### src/rtl/adder_pipe_if.sv
// rtl/adder_pipe_if.sv - operand/result handshake bundle for adder_pipe
interface adder_pipe_if #(
    parameter int WIDTH = 32
);
    logic             in_valid;
    logic             in_ready;
    logic [WIDTH-1:0] a;
    logic [WIDTH-1:0] b;
    logic             cin;
    logic             sub;
    logic             out_valid;
    logic             out_ready;
    logic [WIDTH-1:0] sum;
    logic             cout;
    logic             ovf;

    modport master (
        output in_valid, a, b, cin, sub, out_ready,
        input  in_ready, out_valid, sum, cout, ovf
    );

    modport slave (
        input  in_valid, a, b, cin, sub, out_ready,
        output in_ready, out_valid, sum, cout, ovf
    );
endinterface

### src/rtl/adder_pipe.sv
// rtl/adder_pipe.sv - sliced, pipelined add/sub with carry chain registered per slice
module adder_pipe #(
    parameter int WIDTH  = 32,
    parameter int STAGES = 4
) (
    input  logic        clk,
    input  logic        rst,
    adder_pipe_if.slave io
);
    localparam int W = WIDTH / STAGES;

    logic             adv;
    logic [WIDTH-1:0] b_eff;
    logic             c0;

    assign adv         = !io.out_valid || io.out_ready;
    assign io.in_ready = adv;
    assign b_eff       = io.sub ? ~io.b : io.b;
    assign c0          = io.cin ^ io.sub;

    for (genvar k = 0; k < STAGES; k++) begin : stg
        // HI = operand bits not yet consumed when this stage starts
        localparam int HI = WIDTH - k * W;

        logic [HI-1:0]      op_a;
        logic [HI-1:0]      op_b;
        logic               ci;
        logic               vi;
        logic [W:0]         slice;
        logic [(k+1)*W-1:0] sum_d;
        logic [(k+1)*W-1:0] sum_q;
        logic               c_q;
        logic               v_q;

        assign slice = {1'b0, op_a[W-1:0]} + {1'b0, op_b[W-1:0]} + {{W{1'b0}}, ci};

        if (k == 0) begin : g_src
            assign op_a  = io.a;
            assign op_b  = b_eff;
            assign ci    = c0;
            assign vi    = io.in_valid;
            assign sum_d = slice[W-1:0];
        end else begin : g_src
            assign op_a  = stg[k-1].g_skew.a_q;
            assign op_b  = stg[k-1].g_skew.b_q;
            assign ci    = stg[k-1].c_q;
            assign vi    = stg[k-1].v_q;
            assign sum_d = {slice[W-1:0], stg[k-1].sum_q};
        end

        always_ff @(posedge clk or posedge rst) begin
            if (rst) begin
                sum_q <= '0;
                c_q   <= 1'b0;
                v_q   <= 1'b0;
            end else if (adv) begin
                sum_q <= sum_d;
                c_q   <= slice[W];
                v_q   <= vi;
            end
        end

        if (k < STAGES - 1) begin : g_skew
            // upper operand slices ride along until their stage comes up
            logic [HI-W-1:0] a_q;
            logic [HI-W-1:0] b_q;

            always_ff @(posedge clk or posedge rst) begin
                if (rst) begin
                    a_q <= '0;
                    b_q <= '0;
                end else if (adv) begin
                    a_q <= op_a[HI-1:W];
                    b_q <= op_b[HI-1:W];
                end
            end
        end else begin : g_top
            logic ovf_q;
            logic c_msb;

            assign c_msb = op_a[W-1] ^ op_b[W-1] ^ slice[W-1];

            always_ff @(posedge clk or posedge rst) begin
                if (rst) begin
                    ovf_q <= 1'b0;
                end else if (adv) begin
                    ovf_q <= c_msb ^ slice[W];
                end
            end
        end
    end

    assign io.out_valid = stg[STAGES-1].v_q;
    assign io.sum       = stg[STAGES-1].sum_q;
    assign io.cout      = stg[STAGES-1].c_q;
    assign io.ovf       = stg[STAGES-1].g_top.ovf_q;
endmodule

### src/flat_wrapper.sv
// flat-port wrapper written by rule: the top's interface ports become plain ports
module adder_pipe_flat 
#(
    parameter int WIDTH  = 32,
    parameter int STAGES = 4
)
  (clk, rst, io_in_valid, io_a, io_b, io_cin, io_sub, io_out_ready, io_in_ready, io_out_valid, io_sum, io_cout, io_ovf);
  adder_pipe_if #(.WIDTH(WIDTH)) io_i ();
  input  logic clk;
  input  logic rst;
  input wire logic [$bits(io_i.in_valid)-1:0] io_in_valid;
  input wire logic [$bits(io_i.a)-1:0] io_a;
  input wire logic [$bits(io_i.b)-1:0] io_b;
  input wire logic [$bits(io_i.cin)-1:0] io_cin;
  input wire logic [$bits(io_i.sub)-1:0] io_sub;
  input wire logic [$bits(io_i.out_ready)-1:0] io_out_ready;
  output wire logic [$bits(io_i.in_ready)-1:0] io_in_ready;
  output wire logic [$bits(io_i.out_valid)-1:0] io_out_valid;
  output wire logic [$bits(io_i.sum)-1:0] io_sum;
  output wire logic [$bits(io_i.cout)-1:0] io_cout;
  output wire logic [$bits(io_i.ovf)-1:0] io_ovf;
  assign io_i.in_valid = io_in_valid;
  assign io_i.a = io_a;
  assign io_i.b = io_b;
  assign io_i.cin = io_cin;
  assign io_i.sub = io_sub;
  assign io_i.out_ready = io_out_ready;
  assign io_in_ready = io_i.in_ready;
  assign io_out_valid = io_i.out_valid;
  assign io_sum = io_i.sum;
  assign io_cout = io_i.cout;
  assign io_ovf = io_i.ovf;
  adder_pipe #(.WIDTH(WIDTH), .STAGES(STAGES)) u_core (.clk(clk), .rst(rst), .io(io_i));
endmodule
### config.mk
export PLATFORM = asap7
export DESIGN_NAME = adder_pipe_flat
export DESIGN_NICKNAME = d
export VERILOG_FILES = /design/src/rtl/adder_pipe_if.sv /design/src/rtl/adder_pipe.sv /design/src/flat_wrapper.sv
export SDC_FILE = /design/constraint.sdc
export NUM_CORES = 1
export LEC_CHECK = 0
export BUFFER_PORTS_ARGS = -buffer_cell BUFx2_ASAP7_75t_R
export CAP_MARGIN = 10
export CORE_ASPECT_RATIO = 1.5
export CORE_MARGIN = 2
export CORE_UTILIZATION = 61
export CORNER = BC
export CTS_BUF_LIST = BUFx4_ASAP7_75t_R
export DETAILED_ROUTE_END_ITERATION = 10
export PLACE_DENSITY = 0.92
export SKIP_CTS_REPAIR_TIMING = 1
export SYNTH_ARGS = -nofsm -noshare
export SYNTH_HDL_FRONTEND = slang
export SYNTH_SLANG_ARGS = --single-unit
### constraint.sdc
# times in ps, capacitances in fF
create_clock -name clk -period 490 [get_ports clk]
set_input_delay 49 -clock clk [delete_from_list [all_inputs] [get_ports clk]]
set_output_delay 49 -clock clk [all_outputs]
set_load 0.5 [all_outputs]
# [Word level (Yosys, flattened, before mapping)]
# Index checks and enable logic that the tools add are counted.
[classes] bitwise_logic=5 n_addsub=8 n_reduce_logical=2 muxes=1
[ops] op="adder 8 x 8 -> 9 bit" n=4
[ops] op="adder 9 x 1 -> 9 bit" n=4
[ops] op="two-way mux 32 bit" n=1
[ops] op="inverter 32 bit" n=1
[ops] op="bitwise XOR 1 bit" n=4
[ops] op="logical NOT 1 bit" n=1
[ops] op="logical OR 1 bit" n=1
[totals] inputBits=70 output_inout_bits=36 word_cells=35 reg_bits=185

# [Logic depth before layout (Yosys ltp)]
# Gate-level depths: netlist (run 1).
[depth] depth_word=4 mapped_depth=12

# [Worst setup path before layout (run 1)]
# Ideal clock, no wire load.
[synth_path] path_kind="input -> register" startpoint="input port io_sub" endpoint="register u_core.stg[0].c_q" required_time_ps=475.3 stages=12 setup_time_ps=14.7 setup_slack_ps=149.7 arrival_ps=325.7 path_buffers=4 path_cell_list="BUFx6f BUFx6f BUFx2 BUFx2 XNOR2x2 FAx1 FAx1 NAND2x1 MAJx2 AO22x2 AND4x1 OA22x2"
[synth_via] elab_chain_cells=3 elab_cells_between_ends=4 classes_between="add/sub (2); mux (1); bitwise (1)"
[synth_lines] element="from (decl)" line_no="flat_wrapper.sv:15" source="input wire logic [$bits(io_i.sub)-1:0] io_sub;"
[synth_lines] element="two-way mux 32 bit" line_no="adder_pipe.sv:18" source="assign b_eff = io.sub ? ~io.b : io.b;"
[synth_lines] element="adder 8 x 8 -> 9 bit" line_no="adder_pipe.sv:35" source="assign slice = {1'b0, op_a[W-1:0]} + {1'b0, op_b[W-1:0]} + {{W{1'b0}}, ci};"
[synth_lines] element="adder 9 x 1 -> 9 bit *" line_no="adder_pipe.sv:35"
[synth_lines] element="to (signal assigned)" line_no="adder_pipe.sv:58" source="c_q <= slice[W];"
[synth_lines] element="to (decl)" line_no="adder_pipe.sv:32" source="logic c_q;"
# Every way passes the cells marked *; elsewhere a longest branch is shown, timed or not.
# A chain may end at the register's enable or synchronous reset.

# [Worst setup path after layout (run 1)]
[layout_path] startpoint="register u_core.stg[3].v_q, in the netlist u_core.io.out_valid" endpoint="output port io_in_ready"
[layout_via] elab_chain_cells=2
[layout_lines] element="from (decl)" line_no="adder_pipe.sv:33" source="logic v_q;"
[layout_lines] element="from (signal assigned)" line_no="adder_pipe.sv:59" source="v_q <= vi;"
[layout_lines] element="logical NOT 1 bit" line_no="adder_pipe.sv:16" source="assign adv = !io.out_valid || io.out_ready;"
[layout_lines] element="logical OR 1 bit" line_no="adder_pipe.sv:16"
[layout_lines] element="to (decl)" line_no="flat_wrapper.sv:17" source="output wire logic [$bits(io_i.in_ready)-1:0] io_in_ready;"
# Every way passes these cells.

==> results.yml, run 1 <==
status:
  status: "completed"
drt:
  vias: 8358
  wl_m3_um: 1170
  wl_per_cell_um: 1.73
  drc: 0
  wl_m4_um: 211
  top_layer: "M5"
  vias_per_cell: 6.39
  finalWirelength_um: 2270
  drt_iter0_markers: 280
  wl_m2_um: 773
  drt_pre_antenna_iters: 4
  drtAntennaViolNets: 0
clock_network:
  htreeDepth: 4
  cts_tree: "built"
  clock-sinks: 185
  cts_buffer_depth: 2
  clk_latency_ps: 59
  numCtsBuffers: 17
  clock_tree.root_cell: "BUFx4"
  clkTransAtPathRegs_ps: 22
die:
  io_pins: 106
  start_util: 0.628
  die_area_um2: 367
  core_um2: 222
  rows: 67
  die_h_um: 22.5
  die_w_um: 16.3
pwr:
  p_leak_nw: 79.6
  ir_worst_vdd_uv: 4500
  p_per_area_mw_per_mm2: 16700
  power_w: 0.00270
sta:
  hold_viol: 0
  setup_violations: 0
  fin_crit_sh: 0.724
  finalSetupTns_ps: 0
  tightest_slew_ps: 176
  rsz0062_at_grt: "no"
  slew_headroom: 0.449
  slew_violations: 0
  skew_ps: 4.81
  min_period_ps: 355
  max_freq_ghz: 2.82
yosys:
  synth_largest_area_cell: "DFFASRHQNx1"
  ys_types: 37
  synth-seq-area-share: 0.504
  asyncSetResetFlopFracSynth: 1.00
  synth_area_per_cell_um2: 0.160
  ys_warn_count: 1
  ys.flop_type: "DFFASRHQNx1"
  ys_ff_latch: 185
  syn_inst: 869
  synth_area_leaders: "DFFASRHQNx1, AOI21x1, AND2x2, XOR2x2, AO21x1"
  syn-cell-area_um2: 139
  synth.top_cell.area_share: 0.504
grt:
  grt_usage: 0.0763
  overflow: 0
  grt_pass1_vias: 7544
  grt_max_degree: 71
  grt_pass1_wl_um: 3680
setup_path:
  crit_path_max_fanout: 57
  end_kind: "output port"
  crit_type: "reg2out"
  crit_arrival_ps: 306
  cp_data_required_time_ps: 441
  start_kind: "flip-flop"
cells_and_area:
  nets: 1241
  antenna_cells: 0
  area_delta_synth_final_pct: 16.2
  fin_cells: 1309
  drive_gt1_frac: 0.380
  fill_cells: 1076
worst_hold_path:
  hold_class: "in2reg"
placed_design:
  dp.final_hpwl_um: 1680
  dp_cells: 1253
  gp_congestion: 0.557
  portBuffers: 105
run:
  drv_cap: 0
registers in the layout (all words and copies together), names as in the netlist:
register and cells:
u_core.stg.g_skew.a_q 48, u_core.stg.g_skew.b_q 48, u_core.stg.sum_q 48, u_core.io.sum 32
u_core.stg.c_q 3, u_core.stg.v_q 3, u_core.io.cout 1, u_core.io.out_valid 1
u_core.io.ovf 1
report_power, final:
part	switching, W	leakage [nW]	internal [W]	total (W)
combinational	0.000526	55.0	0.000714	0.00124
sequential	0.000211	22.2	0.000933	0.00114
clock	0.000215	2.37	0.000106	0.000320
total	0.000952	79.6	0.00175	0.00270
synth_stat cells, drive strengths merged (9+ instances only):
| library cell | instances |
|---|---|
| OA21 | 54 |
| NOR2 | 57 |
| NAND2 | 57 |
| OR2 | 9 |
| FA | 9 |
| XOR2 | 46 |
| DFFASRHQN | 185 |
| MAJ | 33 |
| AOI21 | 72 |
| AND2 | 86 |
| BUF | 49 |
| XNOR2 | 31 |
| AO21 | 72 |
| INV | 67 |
final cells by class:
cell class	count	area (um2)	share of cell area
Clock buffer	17	1.74	0.0107
Tie cell	185	8.09	0.0500
Multi-Input combinational cell	567	62.3	0.385
Clock inverter	15	2.04	0.0126
Tap cell	134	3.91	0.0241
Inverter	67	3.02	0.0187
Timing Repair Buffer	139	10.6	0.0653
Sequential cell	185	70.1	0.433
critical path: stages (launching register included):
cell and delay, ps:
DFFASRHQNx1 58, NOR2x2 54, INVx3 80, BUFx2 31
layer usage:
layer  global-route usage  vias up
M7                      0        -
M6                      0        0
M5                 0.0357        0
M4                 0.0232       71
M3                  0.152      447
M2                  0.164     4653
M1                      -     3187
metrics by stage:
| step | hold slack, ps | util | cell area [um2] | setup slack, ps |
|---|---|---|---|---|
| 2_1_floorplan | 35.6 | - | 147 | 91.9 |
| 3_3_place_gp | 37.8 | 0.705 | 156 | 174 |
| 3_5_place_dp | 38.1 | 0.705 | 156 | 171 |
| 4_1_cts | -2.56 | 0.722 | 160 | 137 |
| 5_1_grt | 0.301 | 0.730 | 162 | 119 |
| 6_report | 6.80 | 0.730 | 162 | 135 |
cells by family after synthesis:
kind of cell | synth area share
AOI/OAI and AO/OA | 0.172
and+or+nand+nor | 0.142
DFF | 0.504
buffers and inverters | 0.0486
xor gates and xnor gates | 0.0888
adders and majority gates | 0.0443
other | 0.000314
path summary, 6_finish.rpt:
check	startpoint	to	slack [ps]	depth (start not counted)
setup / recovery	u_core.io.out_valid	io_in_ready	135	3
hold / removal	io_a[9]	u_core.stg[0].g_skew.a_q[1]	7	2
setup reg to reg	u_core.io.out_valid	u_core.io.sum[27]	156	5
hold reg to reg	u_core.stg[1].sum_q[7]	u_core.stg[2].sum_q[7]	35	1
max in group asynchronous	rst	u_core.stg[2].g_skew.a_q[0]	366	3
min in group asynchronous	rst	u_core.io.sum[19]	11	2
cells in the final DEF, fill, tap and decap left out, types with 6 or more instances in the layout:
cell type,n
MAJx2,33
INVx3,6
AND2x2,86
OR3x1,6
AOI21x1,72
XOR2x2,46
OA21x2,54
OA211x2,6
INVx1,64
XNOR2x2,30
NAND2x1,57
AO21x1,72
TIEHIx1,185
NOR2x1,56
FAx1,9
OR2x2,9
DFFASRHQNx1,185
BUFx4,17
BUFx2,129
No activity file was read; power rests on OpenSTA's default activity.
==> run 2, diff against run 1 <==
==> constraint.sdc (replaced) <==
# times in ps, capacitances in fF
create_clock -name clk -period 350 [get_ports clk]
set_input_delay 35 -clock clk [delete_from_list [all_inputs] [get_ports clk]]
set_output_delay 35 -clock clk [all_outputs]
set_load 0.5 [all_outputs]
==> run 2 against run 1 <==
Net effect: first-iteration DRC count increased by 18%; clock skew rose by 1.1 ps; non-clock buffer count grew 34; highest routed layer unchanged.
==> results.yml, run 2 (synthesis results as in run 1) <==
sta:
  min_period_ps: 299
  tightest_slew_ps: 169
  rsz0062_at_grt: "no"
  max_freq_ghz: 3.35
  slew_headroom: 0.473
  setup_violations: 0
  fin_crit_sh: 0.854
  skew_ps: 5.88
  finalSetupTns_ps: 0
  hold_viol: 0
  slew_violations: 0
setup_path:
  start_kind: "flip-flop"
  crit_arrival_ps: 344
  max_stage_delay_ps: 42
  cp_data_required_time_ps: 395
  crit_chain: "INVx1 -> FAx1 -> MAJx2 -> MAJx2 -> INVx1 -> FAx1 -> MAJx2 -> MAJx2 -> MAJx2 -> MAJx2 -> NAND2x1 -> OA21x2"
  crit_type: "reg2reg"
  crit_family: "adder cells"
  cp_num_buf_inv: 2
  crit_path_frequent_cell: "MAJx2"
  crit_path_max_fanout: 2
  slowest_stage: "DFFASRHQNx1"
  end_kind: "flip-flop"
grt:
  grt_pass1_wl_um: 3740
  grt_usage: 0.0773
  grt_max_degree: 111
  overflow: 0
  grt_pass1_vias: 7603
drt:
  vias_per_cell: 6.36
  drc: 0
  drt_iter0_markers: 329
  drt_pre_antenna_iters: 4
  wl_per_cell_um: 1.76
  vias: 8536
  drtAntennaViolNets: 0
  finalWirelength_um: 2370
clock_network:
  cts_tree: "built"
  numCtsBuffers: 17
  clock_tree.root_cell: "BUFx4"
  clkTransAtPathRegs_ps: 24
  htreeDepth: 4
  clock-sinks: 185
  cts_buffer_depth: 2
  clk_latency_ps: 59
die:
  rows: 67
  core_um2: 222
  die_h_um: 22.5
  io_pins: 106
  die_area_um2: 367
  start_util: 0.628
  die_w_um: 16.3
pwr:
  p_per_area_mw_per_mm2: 23200
  ir_worst_vdd_uv: 6500
  p_leak_nw: 82.0
worst_hold_path:
  hold_class: "in2reg"
cells_and_area:
  area_delta_synth_final_pct: 18.7
  drive_gt1_frac: 0.397
  layout_common_cells: "DFFASRHQNx1, TIEHIx1, BUFx2"
  antenna_cells: 0
  top_regs: "u_core.stg.g_skew.a_q: 48 flops, u_core.stg.g_skew.b_q: 48 flops, u_core.stg.sum_q: 48 flops"
  nets: 1275
  utilization: 0.745
run:
  drv_cap: 0
placed_design:
  gp_congestion: 0.579
  dp.final_hpwl_um: 1700
  portBuffers: 105
status:
  status: "completed"
[run 2: area by class of cell]
cell class,count,area [um2]
Clock buffer,18,1.84
Clock inverter,14,2.14
Fill cell,1045,56.6
Inverter,67,3.03
Multi-Input combinational cell,567,62.3
Sequential cell,185,70.1
Tap cell,134,3.91
Tie cell,185,8.09
Timing Repair Buffer,173,13.7
[run 2: where the power goes]
| group | total (W) | internal, W | switching (W) |
|---|---|---|---|
| clock | 0.000455 | 0.000153 | 0.000302 |
| sequential | 0.00160 | 0.00131 | 0.000295 |
| combinational | 0.00177 | 0.00102 | 0.000751 |
| total | 0.00382 | 0.00248 | 0.00135 |
[run 2: path summary, 6_finish.rpt]
check                      slack, ps                        start                           end  cells after the start
max                               51  u_core.stg[2].g_skew.a_q[0]                u_core.io.cout                     12
min                                4                     io_b[17]   u_core.stg[0].g_skew.b_q[9]                      3
max reg2reg                       51  u_core.stg[2].g_skew.a_q[0]                u_core.io.cout                     12
min reg2reg                       35       u_core.stg[1].sum_q[0]        u_core.stg[2].sum_q[0]                      1
max in group asynchronous        229                          rst  u_core.stg[1].g_skew.b_q[13]                      5
min in group asynchronous          8                          rst             u_core.io.sum[18]                      4
[run 2: per-layer routing]
layer  GRT usage  routed length (um)  share of wire  vias to the layer above
M1             -                   -              -                     3256
M4        0.0252                 238           0.10                       81
M6             0                   0              0                        0
M7             0                   0              0                        -
M3         0.157                1230           0.52                      459
M5        0.0343                 135          0.057                        0
M2         0.164                 765           0.32                     4740
[run 2: worst reg2reg max path, stage delays in order, from the launching register on]
cell	delay, ps
DFFASRHQNx1	42
INVx1	15
FAx1	29
MAJx2	28
MAJx2	20
INVx1	9
FAx1	20
MAJx2	26
MAJx2	22
MAJx2	21
MAJx2	23
NAND2x1	12
OA21x2	20
[run 2: stage by stage]
step	std cells	instance area, um2	total power (W)	hold WS [ps]	worst slack [ps]
floorplan	1053	147	0.00313	35.6	23.7
global placement	1254	157	0.00334	36.2	62.3
detailed placement	1254	157	0.00338	36.3	55.2
CTS	1286	161	0.00382	-15.6	50.8
global route	1343	165	0.00395	0.135	41.8
finish	1343	165	0.00382	3.56	51.1
==> run 3, diff against run 2 <==
--- a/config.mk
+++ b/config.mk
@@ -11,7 +11,7 @@
 export CORE_MARGIN = 2
 export CORE_UTILIZATION = 61
 export CORNER = BC
-export CTS_BUF_LIST = BUFx4_ASAP7_75t_R
+export CTS_BUF_LIST = BUFx8_ASAP7_75t_R
 export DETAILED_ROUTE_END_ITERATION = 10
 export PLACE_DENSITY = 0.92
 export SKIP_CTS_REPAIR_TIMING = 1
==> run 3 against run 2 <==
Net effect: final area shrank 0.65%; first-iteration DRC count shrank 1.2%; sequential cell count is the same; via count shrank 1.0%; highest routed layer unchanged.
==> results.yml, run 3 (synthesis results as in run 1) <==
status:
  status: "completed"
clock_network:
  cts_tree: "built"
  clk_latency_ps: 51
  clock_tree.root_cell: "BUFx8"
  clock-sinks: 185
  cts_buffer_depth: 2
  htreeDepth: 4
  numCtsBuffers: 17
  clkTransAtPathRegs_ps: 16
sta:
  setup_violations: 0
  finalSetupTns_ps: 0
  slew_headroom: 0.493
  rsz0062_at_grt: "no"
  hold_viol: 0
  min_period_ps: 299
  tightest_slew_ps: 162
  fin_crit_sh: 0.854
  slew_violations: 0
  skew_ps: 5.18
  max_freq_ghz: 3.35
die:
  die_w_um: 16.3
  io_pins: 106
  rows: 67
  die_area_um2: 367
  core_um2: 222
  die_h_um: 22.5
  start_util: 0.628
cells_and_area:
  fill_cells: 1045
  area_delta_synth_final_pct: 17.9
  layout_common_cells: "DFFASRHQNx1, TIEHIx1, BUFx2"
  nets: 1244
  top_regs: "u_core.stg.g_skew.a_q: 48 flops, u_core.stg.g_skew.b_q: 48 flops, u_core.stg.sum_q: 48 flops"
  drive_gt1_frac: 0.380
  antenna_cells: 0
  design_area_um2: 164
drt:
  finalWirelength_um: 2320
  drc: 0
  drtAntennaViolNets: 0
  vias: 8449
  vias_per_cell: 6.44
  drt_iter0_markers: 325
  drt_pre_antenna_iters: 4
  wl_per_cell_um: 1.77
pwr:
  p_seq_frac: 0.409
  p_sw_w: 0.00135
  switching_share: 0.345
  power_frac_comb: 0.448
  p_per_area_mw_per_mm2: 23900
  ir_worst_vdd_uv: 6300
  clkPwrFrac: 0.143
  p_leak_nw: 81.9
  intPower_w: 0.00257
placed_design:
  dp.final_hpwl_um: 1700
  portBuffers: 105
  gp_congestion: 0.579
  place_area_um2: 157
run:
  drv_cap: 0
setup_path:
  crit_chain: "INVx1 -> FAx1 -> MAJx2 -> MAJx2 -> INVx1 -> FAx1 -> MAJx2 -> MAJx2 -> MAJx2 -> MAJx2 -> NAND2x1 -> OA21x2"
  slowest_stage: "DFFASRHQNx1"
  crit_path_max_fanout: 2
  r2r_start: "u_core.stg[2].g_skew.a_q[0]"
  max_stage_delay_ps: 40
  cp_num_buf_inv: 2
  cp_data_required_time_ps: 386
  rrSetupSlack_ps: 51
  start_kind: "flip-flop"
  crit_arrival_ps: 335
  r2r_end: "u_core.io.cout"
  crit_path_frequent_cell: "MAJx2"
  end_kind: "flip-flop"
  rr_worst_depth: 12
  crit_type: "reg2reg"
  crit_family: "adder cells"
worst_hold_path:
  hold_class: "in2async"
grt:
  grt_max_degree: 111
  grt_usage: 0.0781
  grt_pass1_wl_um: 3770
  overflow: 0
  grt_pass1_vias: 7676
-- run 3: per-layer routing --
metal  share of wire  GRT usage  vias to the layer above  wire length (um)
M1                 -          -                     3194                 -
M2              0.33      0.165                     4711               768
M3              0.52      0.158                      465              1200
M4             0.098     0.0262                       79               227
M5             0.053     0.0343                        0               123
M6                 0          0                        0                 0
M7                 0          0                        -                 0
-- run 3: area by class of cell --
| class | instances | area, um2 | area share |
|---|---|---|---|
| repair buffers | 142 | 11.4 | 0.0698 |
| multi-input cells | 567 | 62.3 | 0.380 |
| tie cells | 185 | 8.09 | 0.0493 |
| inverters | 67 | 3.03 | 0.0185 |
| flip-flops and latches | 185 | 70.1 | 0.427 |
| clock inverters | 15 | 2.19 | 0.0133 |
| well taps | 134 | 3.91 | 0.0238 |
| clock buffers | 17 | 2.97 | 0.0181 |
-- run 3: per-stage QoR --
stage / hold slack, ps / power (W) / utilization / std cells / setup slack (ps)
after floorplan: 35.6 / 0.00313 / - / 1053 / 23.7
final: 6.21 / 0.00393 / 0.740 / 1312 / 51.1
after global routing: 5.01 / 0.00406 / 0.740 / 1312 / 43.8
after global placement: 36.2 / 0.00334 / 0.708 / 1254 / 62.3
after detailed placement: 36.3 / 0.00338 / 0.708 / 1254 / 55.2
after CTS: -5.29 / 0.00393 / 0.731 / 1286 / 51.7
-- run 3: power groups by stage --
stage                     registers, W  clock network, W  logic (W)
after floorplan                0.00159                 0    0.00154
after global placement         0.00162                 0    0.00172
after CTS                      0.00161          0.000564    0.00176
after global routing           0.00163          0.000585    0.00185
after detailed placement       0.00163                 0    0.00175
final                          0.00161          0.000560    0.00176
-- run 3: worst max-delay path by stage --
stage	startpoint	endpoint	slack (ps)	cells after the start
2_1_floorplan	io_sub	u_core.stg[0].c_q	24	12
3_3_place_gp	u_core.stg[2].g_skew.a_q[0]	u_core.io.cout	62	12
3_5_place_dp	u_core.stg[2].g_skew.a_q[0]	u_core.io.cout	55	12
4_1_cts	u_core.stg[2].g_skew.a_q[0]	u_core.io.cout	52	12
5_1_grt	u_core.stg[2].g_skew.a_q[0]	u_core.io.cout	44	12
6_report	u_core.stg[2].g_skew.a_q[0]	u_core.io.cout	51	12
-- run 3: worst reg2reg max path, stage delays in order (launching register included) --
cell and delay, ps:
DFFASRHQNx1 40, INVx1 15, FAx1 30, MAJx2 28
MAJx2 20, INVx1 9, FAx1 20, MAJx2 26
MAJx2 22, MAJx2 21, MAJx2 23, NAND2x1 12
OA21x2 20
